`config.mk`:
```
export PLATFORM = ihp-sg13g2
export DESIGN_NAME = keypad_entry_ctrl_flat
export DESIGN_NICKNAME = d
export VERILOG_FILES = /design/src/rtl/keypad_pkg.sv /design/src/rtl/keypad_entry_ctrl_if.sv /design/src/rtl/key_debounce.sv /design/src/rtl/keypad_entry_ctrl.sv /design/src/flat_wrapper.sv
export SDC_FILE = /design/constraint.sdc
export NUM_CORES = 1
export LEC_CHECK = 0
export BUFFER_PORTS_ARGS = -buffer_cell sg13g2_buf_2
export CAP_MARGIN = 20
export CORE_MARGIN = 22
export CORE_UTILIZATION = 23
export CTS_CLUSTER_DIAMETER = 100
export DETAILED_ROUTE_END_ITERATION = 8
export GPL_TIMING_DRIVEN = 0
export MAX_ROUTING_LAYER = Metal4
export PLACE_DENSITY = 0.43
export SKIP_CTS_REPAIR_TIMING = 1
export SLEW_MARGIN = 20
export SYNTH_ARGS = -nofsm -noshare
export SYNTH_HDL_FRONTEND = slang
export SYNTH_HIERARCHICAL = 1
export SYNTH_SLANG_ARGS = --single-unit
```
`constraint.sdc`:
```
create_clock -name clk -period 3.2 [get_ports clk]
set_input_delay 0.32 -clock clk [delete_from_list [all_inputs] [get_ports clk]]
set_output_delay 0.32 -clock clk [all_outputs]
set_load 0.05 [all_outputs]
```
`src/rtl/keypad_pkg.sv`:
```
// Shared key codes, operator and state encodings
// for the calculator keypad entry path.
package keypad_pkg;

  localparam logic [4:0] K_ADD = 5'd16;
  localparam logic [4:0] K_SUB = 5'd17;
  localparam logic [4:0] K_MUL = 5'd18;
  localparam logic [4:0] K_DIV = 5'd19;
  localparam logic [4:0] K_CLR = 5'd20;
  localparam logic [4:0] K_EQ  = 5'd21;

  typedef enum logic [1:0] {
    OP_ADD = 2'b00,
    OP_SUB = 2'b01,
    OP_MUL = 2'b10,
    OP_DIV = 2'b11
  } op_t;

  typedef enum logic [1:0] {
    S_A    = 2'b00,
    S_B    = 2'b01,
    S_REQ  = 2'b10,
    S_SHOW = 2'b11
  } state_t;

  function automatic logic [4:0] pos2code(
    input logic [3:0] pos
  );
    logic [4:0] c;
    unique case (pos)
      4'd0:  c = 5'd1;
      4'd1:  c = 5'd2;
      4'd2:  c = 5'd3;
      4'd3:  c = K_ADD;
      4'd4:  c = 5'd4;
      4'd5:  c = 5'd5;
      4'd6:  c = 5'd6;
      4'd7:  c = K_SUB;
      4'd8:  c = 5'd7;
      4'd9:  c = 5'd8;
      4'd10: c = 5'd9;
      4'd11: c = K_MUL;
      4'd12: c = K_CLR;
      4'd13: c = 5'd0;
      4'd14: c = K_EQ;
      4'd15: c = K_DIV;
    endcase
    return c;
  endfunction

endpackage

```
`src/rtl/keypad_entry_ctrl_if.sv`:
```
// Operand handoff from keypad entry to the ALU:
// req held until a one-cycle ack.
interface keypad_entry_ctrl_if #(
  parameter int NDIG = 4
);
  logic [4*NDIG-1:0] operand_a;
  logic [4*NDIG-1:0] operand_b;
  logic [1:0]        op;
  logic              calc_req;
  logic              calc_ack;

  modport master (
    output operand_a,
    output operand_b,
    output op,
    output calc_req,
    input  calc_ack
  );

  modport slave (
    input  operand_a,
    input  operand_b,
    input  op,
    input  calc_req,
    output calc_ack
  );
endinterface

```
`src/rtl/key_debounce.sv`:
```
// Tick-sampled press/release debouncer; one
// event per physical press with decoded code.
module key_debounce
  import keypad_pkg::*;
#(
  parameter int TICK_DIV       = 131072,
  parameter int DEBOUNCE_TICKS = 4
) (
  input  logic       clk,
  input  logic       rst,
  input  logic [3:0] key_pos,
  input  logic       key_down,
  output logic       key_evt,
  output logic [4:0] key_code
);
  localparam int TW =
    (TICK_DIV > 1) ? $clog2(TICK_DIV) : 1;
  localparam int DW =
    $clog2(DEBOUNCE_TICKS + 1);
  localparam logic [TW-1:0] TMAX =
    TW'(TICK_DIV - 1);
  localparam logic [DW-1:0] DMAX =
    DW'(DEBOUNCE_TICKS);

  logic [TW-1:0] tcnt;
  logic          tick;
  logic          armed;
  logic [DW-1:0] dcnt;
  logic [DW-1:0] pcnt;
  logic [3:0]    last;

  assign tick = (tcnt == TMAX);
  // a new position restarts the run at one
  assign pcnt =
    (dcnt != '0 && key_pos == last)
      ? dcnt + 1'b1 : DW'(1);

  always_ff @(posedge clk) begin
    if (rst) begin
      tcnt     <= '0;
      armed    <= 1'b1;
      dcnt     <= '0;
      last     <= '0;
      key_evt  <= 1'b0;
      key_code <= '0;
    end else begin
      key_evt <= 1'b0;
      tcnt    <= tick ? '0 : tcnt + 1'b1;
      if (tick) begin
        if (armed) begin
          if (!key_down) begin
            dcnt <= '0;
          end else if (pcnt == DMAX) begin
            key_evt  <= 1'b1;
            key_code <= pos2code(key_pos);
            armed    <= 1'b0;
            dcnt     <= '0;
          end else begin
            dcnt <= pcnt;
            last <= key_pos;
          end
        end else begin
          if (key_down) begin
            dcnt <= '0;
          end else if (dcnt + 1'b1 == DMAX) begin
            armed <= 1'b1;
            dcnt  <= '0;
          end else begin
            dcnt <= dcnt + 1'b1;
          end
        end
      end
    end
  end
endmodule

```
`src/rtl/keypad_entry_ctrl.sv`:
```
// Calculator entry FSM: assembles two BCD
// operands and an operator, hands them to the ALU.
module keypad_entry_ctrl
  import keypad_pkg::*;
#(
  parameter int TICK_DIV       = 131072,
  parameter int DEBOUNCE_TICKS = 4,
  parameter int NDIG           = 4
) (
  input  logic       clk,
  input  logic       rst,
  input  logic [3:0] key_pos,
  input  logic       key_down,
  keypad_entry_ctrl_if.master calc,
  output logic       key_evt,
  output logic [4:0] key_code,
  output logic       entry_ovf,
  output logic [1:0] state
);
  localparam int W  = 4 * NDIG;
  localparam int CW = $clog2(NDIG + 1);
  localparam logic [CW-1:0] FULL = CW'(NDIG);

  state_t        st_q, st_d;
  logic [W-1:0]  a_q, a_d, b_q, b_d;
  op_t           op_q, op_d;
  logic [CW-1:0] ac_q, ac_d, bc_q, bc_d;
  logic          ovf_q, ovf_d;
  logic          req_q, req_d;
  logic          is_dig, is_op, is_clr, is_eq;
  logic          clr_all, load;
  logic [3:0]    digit;

  key_debounce #(
    .TICK_DIV      (TICK_DIV),
    .DEBOUNCE_TICKS(DEBOUNCE_TICKS)
  ) u_deb (
    .clk     (clk),
    .rst     (rst),
    .key_pos (key_pos),
    .key_down(key_down),
    .key_evt (key_evt),
    .key_code(key_code)
  );

  assign digit  = key_code[3:0];
  assign is_dig = key_code < 5'd10;
  assign is_op  = key_code >= K_ADD &&
                  key_code <= K_DIV;
  assign is_clr = key_code == K_CLR;
  assign is_eq  = key_code == K_EQ;

  always_comb begin
    st_d    = st_q;
    a_d     = a_q;
    b_d     = b_q;
    op_d    = op_q;
    ac_d    = ac_q;
    bc_d    = bc_q;
    ovf_d   = ovf_q;
    req_d   = 1'b0;
    clr_all = 1'b0;
    load    = 1'b0;
    unique case (st_q)
      S_A: if (key_evt) begin
        unique case (1'b1)
          is_dig:
            if (ac_q == FULL) ovf_d = 1'b1;
            else begin
              a_d  = {a_q[W-5:0], digit};
              ac_d = ac_q + 1'b1;
            end
          is_op: begin
            op_d = op_t'(key_code[1:0]);
            st_d = S_B;
          end
          is_clr: clr_all = 1'b1;
          is_eq: ;
        endcase
      end
      S_B: if (key_evt) begin
        unique case (1'b1)
          is_dig:
            if (bc_q == FULL) ovf_d = 1'b1;
            else begin
              b_d  = {b_q[W-5:0], digit};
              bc_d = bc_q + 1'b1;
            end
          is_op:
            if (bc_q == '0)
              op_d = op_t'(key_code[1:0]);
          is_clr: clr_all = 1'b1;
          is_eq:
            if (bc_q != '0) st_d = S_REQ;
        endcase
      end
      // keys are ignored until the ALU takes the operands
      S_REQ:
        if (req_q && calc.calc_ack) st_d = S_SHOW;
        else req_d = 1'b1;
      S_SHOW: if (key_evt) begin
        unique case (1'b1)
          is_dig: begin
            clr_all = 1'b1;
            load    = 1'b1;
          end
          is_clr: clr_all = 1'b1;
          is_op, is_eq: ;
        endcase
      end
    endcase
    if (clr_all) begin
      st_d  = S_A;
      a_d   = '0;
      b_d   = '0;
      op_d  = OP_ADD;
      ac_d  = '0;
      bc_d  = '0;
      ovf_d = 1'b0;
    end
    if (load) begin
      a_d  = W'(digit);
      ac_d = CW'(1);
    end
  end

  always_ff @(posedge clk) begin
    if (rst) begin
      st_q  <= S_A;
      a_q   <= '0;
      b_q   <= '0;
      op_q  <= OP_ADD;
      ac_q  <= '0;
      bc_q  <= '0;
      ovf_q <= 1'b0;
      req_q <= 1'b0;
    end else begin
      st_q  <= st_d;
      a_q   <= a_d;
      b_q   <= b_d;
      op_q  <= op_d;
      ac_q  <= ac_d;
      bc_q  <= bc_d;
      ovf_q <= ovf_d;
      req_q <= req_d;
    end
  end

  assign calc.operand_a = a_q;
  assign calc.operand_b = b_q;
  assign calc.op        = op_q;
  assign calc.calc_req  = req_q;
  assign entry_ovf      = ovf_q;
  assign state          = st_q;
endmodule
```
`src/flat_wrapper.sv`:
```
// flat-port wrapper written by rule: the top's interface ports become plain ports
module keypad_entry_ctrl_flat import keypad_pkg::*;
#(
  parameter int TICK_DIV       = 131072,
  parameter int DEBOUNCE_TICKS = 4,
  parameter int NDIG           = 4
)
  (clk, rst, key_pos, key_down, key_evt, key_code, entry_ovf, state, calc_operand_a, calc_operand_b, calc_op, calc_calc_req, calc_calc_ack);
  keypad_entry_ctrl_if #(.NDIG(NDIG)) calc_i ();
  input  logic clk;
  input  logic rst;
  input  logic [3:0] key_pos;
  input  logic key_down;
  output logic key_evt;
  output logic [4:0] key_code;
  output logic entry_ovf;
  output logic [1:0] state;
  output wire logic [$bits(calc_i.operand_a)-1:0] calc_operand_a;
  output wire logic [$bits(calc_i.operand_b)-1:0] calc_operand_b;
  output wire logic [$bits(calc_i.op)-1:0] calc_op;
  output wire logic [$bits(calc_i.calc_req)-1:0] calc_calc_req;
  input wire logic [$bits(calc_i.calc_ack)-1:0] calc_calc_ack;
  assign calc_operand_a = calc_i.operand_a;
  assign calc_operand_b = calc_i.operand_b;
  assign calc_op = calc_i.op;
  assign calc_calc_req = calc_i.calc_req;
  assign calc_i.calc_ack = calc_calc_ack;
  keypad_entry_ctrl #(.TICK_DIV(TICK_DIV), .DEBOUNCE_TICKS(DEBOUNCE_TICKS), .NDIG(NDIG)) u_core (.clk(clk), .rst(rst), .key_pos(key_pos), .key_down(key_down), .calc(calc_i), .key_evt(key_evt), .key_code(key_code), .entry_ovf(entry_ovf), .state(state));
endmodule
```
Word level (Yosys, flattened, before mapping):

Memories as Yosys holds them, arrays and structs flattened. A register that Yosys moved wholly into a read port is not among the register bits.
Index checks and enable logic that the tools add are counted.

* $add $sub $neg: 4
* order comparisons: 3
* equal/unequal tests: 24
* multiplexer cells: 53
* bitwise gates (word level): 7
* reductions and logical operators: 27

Operators by type and width (number)
* 1-bit 2-to-1 mux: 26
* 4-bit 2-to-1 mux: 6
* 2-bit 2-to-1 mux: 11
* 2-bit by 1-bit != test with 1-bit output (second input constant): 10
* 4-bit AND reduction: 5
* 3-bit 2-to-1 mux: 6
* 3-bit nonzero test: 6
* 17-bit by 1-bit adder with 17-bit output (second input constant): 1
* 17-bit equality test (second input constant): 1
* 7-bit AND reduction: 2
* 3-bit equality test (second input constant): 4
* 5-bit equality test (second input constant): 2
* 2-bit OR reduction: 5
* 3-bit by 1-bit adder with 3-bit output (second input constant): 3
* 1-bit NOT: 7
* 2-bit one-hot mux with 3 select lines: 1
* 6-bit AND reduction: 1
* 5-bit >= comparator (second input constant): 1
* 5-bit less-or-equal comparator (second input constant): 1
* 5-bit by 4-bit less-than comparator with 1-bit output (second input constant): 1
* 2-bit equality test (second input constant): 2
* 4-bit equality test: 1
* 2-bit != test (second input constant): 2
* 1-bit one-hot mux with 2 select lines: 2
* 9 further kinds: 11

* register bits: 70
* memory bits (read-only): 80
* output and inout bits: 44
* word-level logic and storage cells: 134
* memories: 1

Memories
* (no name shown): depth 16, width 5, rd ports 1, clocked after memory_dff 1, wr ports 0, RTL line keypad_pkg.sv:30 `unique case (pos)`

Logic depth before layout (Yosys ltp):

Gate-level depths: netlist of run 1.

* depth after elaboration: 7
* mapped depth: 7
* depth with buffers taken out: 5

Modules after synthesis:

Netlist of run 1, hierarchy kept.

Modules (own cells, without submodules)
* keypad_entry_ctrl: times used 1, cells each 224, area an instance 4008.0 um^2, sequential area each 2155.5 um^2
* key_debounce: times used 1, cells each 173, area an instance 3013.6 um^2, sequential area each 1518.7 um^2

Least setup slack after synthesis of run 1:

OpenSTA, ideal clock, no wires.

* path type: register to register
* start: register u_core.u_deb.key_code[2]
* end: register u_core.st_q[1] (netlist: u_core/state[1])
* setup time: 0.125 ns
* data arrival time: 1.153 ns
* setup slack: 1.922 ns
* cell stages (with the launch flop): 8
* buffers on the path: 2
* clock period less this slack: 1.278 ns
* cells stage by stage: dfrbpq_1 > nor2b_1 > nand4_1 > a22oi_1 > or2_1 > buf_8 > buf_16 > a21oi_2

* longest elaborated chain between the ends: 6

RTL lines
* from (decl): RTL line key_debounce.sv:14 `output logic [4:0] key_code`
* 5-bit by 4-bit less-than comparator with 1-bit output or 5-bit equality test (tied branches): RTL line keypad_entry_ctrl.sv:47, keypad_entry_ctrl.sv:50
* 2-bit OR reduction (no line)
* 1-bit 2-to-1 mux: RTL line keypad_entry_ctrl.sv:102 `unique case (1'b1)`
* 1-bit 2-to-1 mux: RTL line keypad_entry_ctrl.sv:101 `S_SHOW: if (key_evt) begin`
* 1-bit one-hot mux with 2 select lines: RTL line keypad_entry_ctrl.sv:64 `unique case (st_q)`
* 2-bit OR reduction (no line)
* to (signal assigned): RTL line keypad_entry_ctrl.sv:138 `st_q <= st_d;`
* to (decl): RTL line keypad_entry_ctrl.sv:24 `state_t st_q, st_d;`

Several ways; a longest one is shown, not always the timed one.
A chain may end at the register's enable or synchronous reset.

Worst setup path in the final report of run 1:

* start: register u_core.u_deb.key_code[1]
* end: register u_core.a_q[5] (netlist: u_core/calc.operand_a[5])

* longest elaborated chain between the ends: 6

RTL lines
* 5-bit by 4-bit less-than comparator with 1-bit output or 5-bit equality test (tied branches): RTL line keypad_entry_ctrl.sv:47, keypad_entry_ctrl.sv:50
* 2-bit OR reduction (no line)
* 1-bit 2-to-1 mux: RTL line keypad_entry_ctrl.sv:102
* 1-bit 2-to-1 mux: RTL line keypad_entry_ctrl.sv:101
* 1-bit one-hot mux with 2 select lines: RTL line keypad_entry_ctrl.sv:64
* 3-bit OR reduction (no line)
* to (signal assigned): RTL line keypad_entry_ctrl.sv:130 `a_q <= '0;`
* to (signal assigned): RTL line keypad_entry_ctrl.sv:139 `a_q <= a_d;`
* to (decl): RTL line keypad_entry_ctrl.sv:25 `logic [W-1:0] a_q, a_d, b_q, b_d;`

Several ways; a longest one is shown, not always the timed one.

==> results.sh, run 1 <==
export IMPL_gp_congestion=0.655
export IMPL_dpl_worst_slack_ns=1.09
export IMPL_ys_flop_type="dfrbpq_1"
export IMPL_root_buffer="buf_8"
export IMPL_syn_cell_area_um2=7020
export IMPL_synth_top_area_share=0.523
export IMPL_totalNegativeSetupSlack_ns=0
export IMPL_synth_yosys_seq_area_share=0.523
export IMPL_synth_comb_area_leader="simple AND/OR/NAND/NOR gates"
export IMPL_area_growth_pct=26.9
export IMPL_synthDistinctLibCells=38
export IMPL_synth_top_area_cell="dfrbpq_1"
export IMPL_die_area_um2=47800
export IMPL_ys_warn_count=5
export IMPL_initial_core_util=0.232
export IMPL_min_path_type="input port to flop"
export IMPL_core_um2=30300
export IMPL_p_sw_mw=0.365
export IMPL_rsz0062_at_grt="no"
export IMPL_fin_crit_sh=0.646
export IMPL_cp_arrival_ns=2.24
export IMPL_period_needed_ns=2.07
export IMPL_status="finished, violations left"
export IMPL_reg2reg_depth=10
export IMPL_drv_fanout=1
export IMPL_leakagePower_nw=1380
export IMPL_chipHeight_um=219
export IMPL_grt_total_usage=0.0549
export IMPL_holdPathStages=3
export IMPL_pwr_share_clk=0.449
export IMPL_rows=46
export IMPL_clk_path_buf_depth=2
export IMPL_crit_required_ns=3.37
export IMPL_cts_tree="built"
export IMPL_numCtsBuffers=17
export IMPL_drv_cap=0
export IMPL_dr_total_vias=2994
export IMPL_grt_ovfl_total=0
export IMPL_slew_headroom=0.876
export IMPL_grt_max_degree=17
export IMPL_critPathLaunchType="flop"
export IMPL_ys_top_cells_by_area="dfrbpq_1, nand2_1, a21oi_2, xor2_1, nor2_1"
export IMPL_cts_clk_slew_worst_paths_ns=0.03
export IMPL_worst_slew_pin_slew_ns=0.312
export IMPL_ant_nets=0
export IMPL_combinationalPowerShare=0.023
export IMPL_failed_checks="fanout limit"
export IMPL_portBuffers=48
export IMPL_viasPerCell=5.35
export IMPL_antenna_cells=0
export IMPL_setup_viol=0
export IMPL_ios=52
export IMPL_routedWlPerCell_um=24.6
export IMPL_post_synth_inst_count=397
export IMPL_end_kind="flop"
export IMPL_crit_path_max_fanout=8
export IMPL_powerDensity_nw_per_um2=270
export IMPL_tap_cells=0
export IMPL_yosys_top_cells_count="dfrbpq_1, nand2_1, nor2_1"
export IMPL_synth_compound_area_share=0.106
export IMPL_setup_ws_ns=1.13
export IMPL_timing_worst_setup_path_type="flop to flop"
export IMPL_peakVddDrop_v=0.00448
export IMPL_drive_gt1_frac=0.198
export IMPL_seqPwrFrac=0.528
export IMPL_drt_iter0_markers=114
export IMPL_grt_pass1_vias=3110
export IMPL_avgSynthCellArea_um2=17.7
export IMPL_dr_pass1_iters=4
export IMPL_total_power_mw=2.41
export IMPL_clock_fmax_mhz=484
export IMPL_drv_slew=0
export IMPL_htreeDepth=4
export IMPL_clkLatencyLatePin_ns=0.31
export IMPL_antenna_found_initial=0
export IMPL_synthXorXnorAreaFrac=0.0558
export IMPL_p_sw_frac=0.152
export IMPL_die_w_um=219
export IMPL_yosys_area_share_simple=0.227
export IMPL_dp_hpwl_um=10500
export IMPL_yosysMostFrequentCell="dfrbpq_1"
export IMPL_clock_skew_ns=0.0176
export IMPL_routed_wl_um=13800
export IMPL_yosys_mux_area_fraction=0.0336
export IMPL_final_nets=565
export IMPL_hold_violations=0
export IMPL_p_int_mw=2.04
export IMPL_cts_sinks=75
export IMPL_grt_pass1_wl_um=20900
export IMPL_ys_ff_latch=75
export IMPL_drc=0
## power by group through the flow
stage          sequential, mW  clock (mW)  combinational, mW
4_1_cts                  1.27        1.11             0.0540
6_report                 1.27        1.08             0.0543
3_5_place_dp             1.28           0             0.0537
5_1_grt                  1.27        1.15             0.0615
2_1_floorplan            1.28           0             0.0394
3_3_place_gp             1.28           0             0.0501
## critical path: stages (launching register included)
cell      delay, ns
dfrbpq_1       0.21
buf_1          0.18
o21ai_1        0.23
nand3_1        0.13
a22oi_1        0.20
or2_1          0.16
buf_8          0.09
buf_1          0.26
buf_16         0.15
buf_1          0.26
a21oi_2        0.06
## final timing paths
path / startpoint / slack [ns] / end
setup / recovery: u_core/u_deb/key_code[1] / 1.13 / u_core/calc.operand_a[5]
hold / removal: key_pos[1] / 0.23 / u_core/u_deb/last[1]
setup reg to reg: u_core/u_deb/key_code[1] / 1.13 / u_core/calc.operand_a[5]
hold reg to reg: u_core/u_deb/dcnt[2] / 0.29 / u_core/u_deb/dcnt[2]
## metal layers
| metal | track usage | wire [um] | part of all wire | vias to the layer above |
|---|---|---|---|---|
| Metal4 | 0 | 37 | 0.0027 | 0 |
| Metal2 | 0.0952 | 7300 | 0.53 | 1337 |
| Metal5 | - | 0 | 0 | - |
| Metal1 | - | - | - | 1643 |
| Metal3 | 0.0662 | 6410 | 0.47 | 14 |
## cell type report
class | instances | area, um2
buffer | 23 | 327
clock buffer | 17 | 749
clock inverter | 5 | 27.2
fill | 2038 | 21400
inverter | 7 | 38.1
multi-input combinational | 290 | 2970
sequential | 75 | 3670
tie | 75 | 544
timing repair buffer | 68 | 581
## through the flow
step           utilization  hold slack [ns]  cells  instance area, um2
2_1_floorplan            -            0.268    470                7550
3_3_place_gp         0.264            0.286    518                7990
3_5_place_dp         0.268            0.285    538                8130
4_1_cts              0.294            0.205    560                8910
5_1_grt              0.294            0.214    560                8910
6_report             0.294            0.225    560                8910
## cell usage in the layout (no fill, tap or decap), types with 9 or more instances in the layout
| cell type | count |
|---|---|
| o21ai_1 | 23 |
| xor2_1 | 18 |
| nand2_1 | 58 |
| tiehi | 75 |
| a21oi_2 | 20 |
| buf_16 | 18 |
| buf_2 | 55 |
| buf_1 | 28 |
| a21oi_1 | 19 |
| nor2_1 | 33 |
| mux2_1 | 13 |
| xnor2_1 | 9 |
| inv_1 | 12 |
| dfrbpq_1 | 75 |
| nor2b_1 | 25 |
| nand3_1 | 12 |
## logic make-up (layout without fill, tap and decap cells)
family,Yosys count,in the layout
multiplexers,13,13
flip-flops,75,75
AND/OR/NAND/NOR,182,182
buffers and inverters,30,120
other,2,75
XOR/XNOR,27,27
AO/OA/AOI/OAI,68,68
## flip-flops by register name, summed over array words and instances (netlist names)
name / count
u_core/entry_ovf: 1
u_core/calc.operand_a: 16
u_core/u_deb/armed: 1
u_core/u_deb/key_evt: 1
u_core/state: 2
u_core/u_deb/tcnt: 17
u_core/u_deb/last: 4
u_core/calc.operand_b: 16
u_core/calc.op: 2
u_core/calc.calc_req: 1
u_core/u_deb/key_code: 5
u_core/bc_q: 3
u_core/u_deb/dcnt: 3
u_core/ac_q: 3
No activity file was read; power rests on OpenSTA's default activity.
==> run 2: changes to the inputs <==
clock period = 2.15 ns   (was 3.2 ns; I/O delays follow)
==> run 2 against run 1 <==
  * The run still ends with fanout limit unresolved
  * Maximum frequency is 6.8% higher
  * Largest power group unchanged
  * Cell count is the same
  * Register-to-register slack got worse by 0.92 ns
  * Power up 49%
  * Flip-flop and latch count unchanged
  * Count of clock-buffer cells in the layout did not move
  * Via count increased by 0.13%
  * Final area about the same
  * Clock power rose by 49%
==> results.sh, run 2 (synthesized netlist as in run 1, its figures left out) <==
export IMPL_crit_chain="buf_1 -> o21ai_1 -> nand3_1 -> a22oi_1 -> or2_1 -> buf_8 -> buf_2 -> buf_16 -> buf_1 -> a21oi_2"
export IMPL_clkLatencyLatePin_ns=0.31
export IMPL_ant_nets=0
export IMPL_holdPathStages=3
export IMPL_ios=52
export IMPL_grt_pass1_vias=3110
export IMPL_fin_crit_sh=0.901
export IMPL_path_buf_inv=5
export IMPL_critical_path_max_stage_delay_ns=0.25
export IMPL_drc=0
export IMPL_end_kind="flop"
export IMPL_dr_pass1_iters=4
export IMPL_cp_depth=10
export IMPL_dpl_worst_slack_ns=0.0399
export IMPL_design_area_um2=8910
export IMPL_nFillCells=2038
export IMPL_root_buffer="buf_8"
export IMPL_cts_clk_slew_worst_paths_ns=0.03
export IMPL_min_path_type="input port to flop"
export IMPL_grt_total_usage=0.0549
export IMPL_hold_end="u_core/u_deb/last[1]"
export IMPL_grt_max_degree=17
export IMPL_peakVddDrop_v=0.00666
export IMPL_leakagePower_nw=1380
export IMPL_totalNegativeSetupSlack_ns=0
export IMPL_drt_iter0_markers=111
export IMPL_grt_use_metal2=0.0952
export IMPL_clock_fmax_mhz=516
export IMPL_r2r_slack_ns=0.21
export IMPL_hold_violations=0
export IMPL_drv_cap=0
export IMPL_core_um2=30300
export IMPL_grt_ovfl_total=0
export IMPL_area_growth_pct=26.9
export IMPL_period_needed_ns=1.94
export IMPL_wl_metal4_um=38
export IMPL_portBuffers=48
export IMPL_slowest_stage="buf_1"
export IMPL_gp_congestion=0.655
export IMPL_powerDensity_nw_per_um2=402
export IMPL_failed_checks="fanout limit"
export IMPL_crit_top_cell="buf_1"
export IMPL_final_nets=565
export IMPL_grt_pass1_wl_um=20900
export IMPL_drv_slew=0
export IMPL_crit_family="buffers and inverters"
export IMPL_busiest_layer="Metal2"
export IMPL_dp_hpwl_um=10500
export IMPL_antenna_found_initial=0
export IMPL_critPathLaunchType="flop"
export IMPL_largest_register_ffs=17
export IMPL_rows=46
export IMPL_cts_tree="built"
export IMPL_holdCritStartpoint="key_pos[1]"
export IMPL_metal3_usage=0.0662
export IMPL_initial_core_util=0.232
export IMPL_dr_total_vias=2998
export IMPL_drv_fanout=1
export IMPL_wl_metal3_um=6420
export IMPL_drive_gt1_frac=0.200
export IMPL_wl_metal2_um=7300
export IMPL_die_w_um=219
export IMPL_place_area_um2=8130
export IMPL_slew_headroom=0.878
export IMPL_setup_viol=0
export IMPL_total_power_mw=3.58
export IMPL_regMostFlops="u_core/u_deb/tcnt"
export IMPL_cts_sinks=75
export IMPL_crit_required_ns=2.32
export IMPL_r2r_end="u_core/calc.operand_a[5]"
export IMPL_clock_skew_ns=0.0176
export IMPL_viasPerCell=5.35
export IMPL_timing_rr_start="u_core/u_deb/key_code[1]"
export IMPL_die_area_um2=47800
export IMPL_antenna_cells=0
export IMPL_setup_ws_ns=0.213
export IMPL_numCtsBuffers=17
export IMPL_final_cell_mix="dfrbpq_1, tiehi, nand2_1, buf_2, nor2_1"
export IMPL_routedWlPerCell_um=24.6
export IMPL_htreeDepth=4
export IMPL_rsz0062_at_grt="no"
export IMPL_multi_input_area_um2=2970
export IMPL_instances_no_fill=560
export IMPL_tap_cells=0
export IMPL_routed_wl_um=13800
export IMPL_gr_usage_metal4=0
export IMPL_clk_path_buf_depth=2
export IMPL_cp_arrival_ns=2.11
export IMPL_seq_area_um2=3670
export IMPL_crit_path_max_fanout=8
export IMPL_timing_worst_setup_path_type="flop to flop"
export IMPL_dp_cells=538
export IMPL_status="finished, violations left"
export IMPL_chipHeight_um=219
export IMPL_reg2reg_depth=10
export IMPL_worst_slew_pin_slew_ns=0.306
-- run 2: cell types whose count changed in the layout (fill, tap and decap cells not counted) --
cell,before,now
buf_1,28,27
buf_2,55,56
-- run 2: worst max path at each step --
stage                        startpoint                        end  slack, ns
3_5_place_dp   u_core/u_deb/key_code[1]  u_core/calc.operand_a[11]       0.04
3_3_place_gp   u_core/u_deb/key_code[1]  u_core/calc.operand_a[15]       0.79
4_1_cts        u_core/u_deb/key_code[1]   u_core/calc.operand_b[0]       0.04
6_report       u_core/u_deb/key_code[1]   u_core/calc.operand_a[5]       0.21
2_1_floorplan  u_core/u_deb/key_code[2]            u_core/state[1]       0.87
5_1_grt        u_core/u_deb/key_code[1]  u_core/calc.operand_a[15]       0.07
-- run 2: cell type report --
cell class	instances	area share
sequential	75	0.412
clock inverter	5	0.00305
tie	75	0.0611
inverter	7	0.00428
buffer	23	0.0367
multi-input combinational	290	0.333
timing repair buffer	68	0.0654
clock buffer	17	0.0841
-- run 2: worst reg2reg max path, stage delays in order (launching register included) --
cell	delay, ns
dfrbpq_1	0.21
buf_1	0.18
o21ai_1	0.23
nand3_1	0.13
a22oi_1	0.20
or2_1	0.16
buf_8	0.09
buf_2	0.17
buf_16	0.12
buf_1	0.26
a21oi_2	0.07
-- run 2: where the power goes --
part | switching [mW] | internal [mW]
Sequential | 0.00314 | 1.89
Combinational | 0.0522 | 0.0286
Clock | 0.488 | 1.12
-- run 2: layer usage --
layer   vias up  part of all wire
Metal4        0            0.0028
Metal1     1643                 -
Metal5        -                 0
Metal2     1339              0.53
Metal3       16              0.47
-- run 2: per-stage QoR --
step	hold slack (ns)	utilization
finish	0.120	0.294
global placement	0.286	0.264
detailed placement	0.285	0.268
CTS	0.100	0.294
global route	0.109	0.294
floorplan	0.268	-
==> run 3: changes to the inputs <==
--- a/config.mk
+++ b/config.mk
@@ -8,4 +8,6 @@
 export BUFFER_PORTS_ARGS = -buffer_cell sg13g2_buf_2
 export CAP_MARGIN = 20
+export CELL_PAD_IN_SITES_DETAIL_PLACEMENT = 0
+export CELL_PAD_IN_SITES_GLOBAL_PLACEMENT = 1
 export CORE_MARGIN = 22
 export CORE_UTILIZATION = 23
@@ -14,5 +16,5 @@
 export GPL_TIMING_DRIVEN = 0
 export MAX_ROUTING_LAYER = Metal4
-export PLACE_DENSITY = 0.43
+export PLACE_DENSITY = 0.49
 export SKIP_CTS_REPAIR_TIMING = 1
 export SLEW_MARGIN = 20
==> constraint.sdc (replaced) <==
create_clock -name clk -period 2.15 [get_ports clk]
set_input_delay 0.3225 -clock clk [delete_from_list [all_inputs] [get_ports clk]]
set_output_delay 0.3225 -clock clk [all_outputs]
set_load 0.05 [all_outputs]
==> run 3 against run 2 <==
  * Final area barely moved
  * Global-route usage rose by 0.19 points
  * Via count fell by 0.77%
  * Critical path depth did not move
  * Largest power group unchanged
  * Critical endpoint is now u_core/calc.operand_b[4]
  * Maximum frequency rose by 3.7%
  * Cell count did not move
  * The run still ends with fanout limit unresolved
  * Register-to-register slack improved by 0.07 ns
  * Clock power barely moved
  * Power fell by 0.22%
  * Core utilization barely moved
  * First-iteration DRC count fell by 12%
  * Die area did not move
==> results.sh, run 3 (synthesized netlist as in run 1, its figures left out) <==
export IMPL_status="finished, violations left"
export IMPL_failed_checks="fanout limit"
export IMPL_die_area_um2=47800
export IMPL_gp_congestion=0.641
export IMPL_worst_slew_pin_slew_ns=0.302
export IMPL_grt_pass1_wl_um=21700
export IMPL_initial_core_util=0.232
export IMPL_fin_util=0.294
export IMPL_cts_tree="built"
export IMPL_min_path_type="input port to flop"
export IMPL_period_needed_ns=1.87
export IMPL_routed_wl_um=14000
export IMPL_grt_ovfl_total=0
export IMPL_seq_area_um2=3670
export IMPL_slew_headroom=0.880
export IMPL_drt_iter0_markers=98
export IMPL_grt_pass1_vias=3197
export IMPL_routedWlPerCell_um=25.0
export IMPL_totalNegativeSetupSlack_ns=0
export IMPL_dpl_worst_slack_ns=-0.0419
export IMPL_die_w_um=219
export IMPL_powerDensity_nw_per_um2=401
export IMPL_tap_cells=0
export IMPL_setup_ws_ns=0.282
export IMPL_rsz0062_at_grt="no"
export IMPL_area_growth_pct=27.0
export IMPL_ant_nets=0
export IMPL_drv_cap=0
export IMPL_clock_skew_ns=0.00728
export IMPL_clock_fmax_mhz=535
export IMPL_crit_top_cell="buf_2"
export IMPL_ios=52
export IMPL_final_nets=565
export IMPL_dr_total_vias=2975
export IMPL_hold_violations=0
export IMPL_portBuffers=48
export IMPL_multi_input_area_um2=2970
export IMPL_drv_slew=0
export IMPL_dr_pass1_iters=4
export IMPL_total_power_mw=3.58
export IMPL_rows=46
export IMPL_setup_viol=0
export IMPL_fin_crit_sh=0.869
export IMPL_drv_fanout=1
export IMPL_path_buf_inv=5
export IMPL_crit_path_max_fanout=8
export IMPL_numCtsBuffers=17
export IMPL_cts_sinks=75
export IMPL_largest_register_ffs=17
export IMPL_root_buffer="buf_8"
export IMPL_end_kind="flop"
export IMPL_grt_total_usage=0.0569
export IMPL_clk_path_buf_depth=2
export IMPL_clkLatencyLatePin_ns=0.30
export IMPL_critPathLaunchType="flop"
export IMPL_antenna_cells=0
export IMPL_final_cell_mix="dfrbpq_1, tiehi, buf_2, nand2_1, nor2_1"
export IMPL_timing_worst_setup_path_type="flop to flop"
export IMPL_peakVddDrop_v=0.0114
export IMPL_grt_max_degree=17
export IMPL_core_um2=30300
export IMPL_regMostFlops="u_core/u_deb/tcnt"
export IMPL_viasPerCell=5.31
export IMPL_critical_path_max_stage_delay_ns=0.22
export IMPL_htreeDepth=4
export IMPL_nFillCells=2049
export IMPL_dp_hpwl_um=10800
export IMPL_slowest_stage="dfrbpq_1"
export IMPL_antenna_found_initial=0
export IMPL_crit_chain="buf_1 -> o21ai_1 -> nand3_1 -> a22oi_1 -> or2_1 -> buf_8 -> buf_2 -> buf_16 -> buf_2 -> a21oi_2"
export IMPL_crit_family="buffers and inverters"
export IMPL_drc=0
export IMPL_crit_required_ns=2.32
export IMPL_leakagePower_nw=1380
export IMPL_chipHeight_um=219
export IMPL_cp_arrival_ns=2.04
export IMPL_cts_clk_slew_worst_paths_ns=0.03
export IMPL_drive_gt1_frac=0.204
-- run 3: changes by cell type in the layout (fill, tap and decap cells not counted) --
cell   delta
buf_1     -2
buf_2     +2
-- run 3: cell type report --
class,instances,share of cell area
buffer,23,0.0366
tie,75,0.0611
inverter,7,0.00427
clock inverter,5,0.00305
clock buffer,17,0.0841
sequential,75,0.412
multi-input combinational,290,0.333
timing repair buffer,68,0.0657
-- run 3: final timing paths --
check                           start                        to  slack [ns]  depth (start not counted)
max reg2reg  u_core/u_deb/key_code[2]  u_core/calc.operand_b[4]        0.28                         10
min                        key_pos[1]      u_core/u_deb/last[1]        0.24                          3
max          u_core/u_deb/key_code[2]  u_core/calc.operand_b[4]        0.28                         10
min reg2reg      u_core/u_deb/dcnt[2]      u_core/u_deb/dcnt[2]        0.29                          1
-- run 3: stage by stage --
| step | hold WS (ns) | area [um2] | instances |
|---|---|---|---|
| 2_1_floorplan | 0.268 | 7550 | 470 |
| 4_1_cts | 0.218 | 8910 | 560 |
| 5_1_grt | 0.221 | 8910 | 560 |
| 3_5_place_dp | 0.282 | 8130 | 538 |
| 3_3_place_gp | 0.285 | 7990 | 518 |
| 6_report | 0.237 | 8910 | 560 |
-- run 3: report_power, final --
part / switching (mW) / internal [mW]
logic: 0.0541 / 0.0290
clock network: 0.479 / 1.12
registers: 0.00300 / 1.89
total: 0.536 / 3.04
-- run 3: routing by layer --
metal   share of wire  track usage  wire length, um  up-vias
Metal5              0            -                0        -
Metal4         0.0077            0              108        0
Metal3           0.43       0.0648             5960       16
Metal2           0.57        0.103             7930     1317
Metal1              -            -                -     1642
-- run 3: tightest hold or removal path, cell delays in order --
cell and delay, ns:
buf_2 0.07, nand4_1 0.04, a21oi_1 0.06
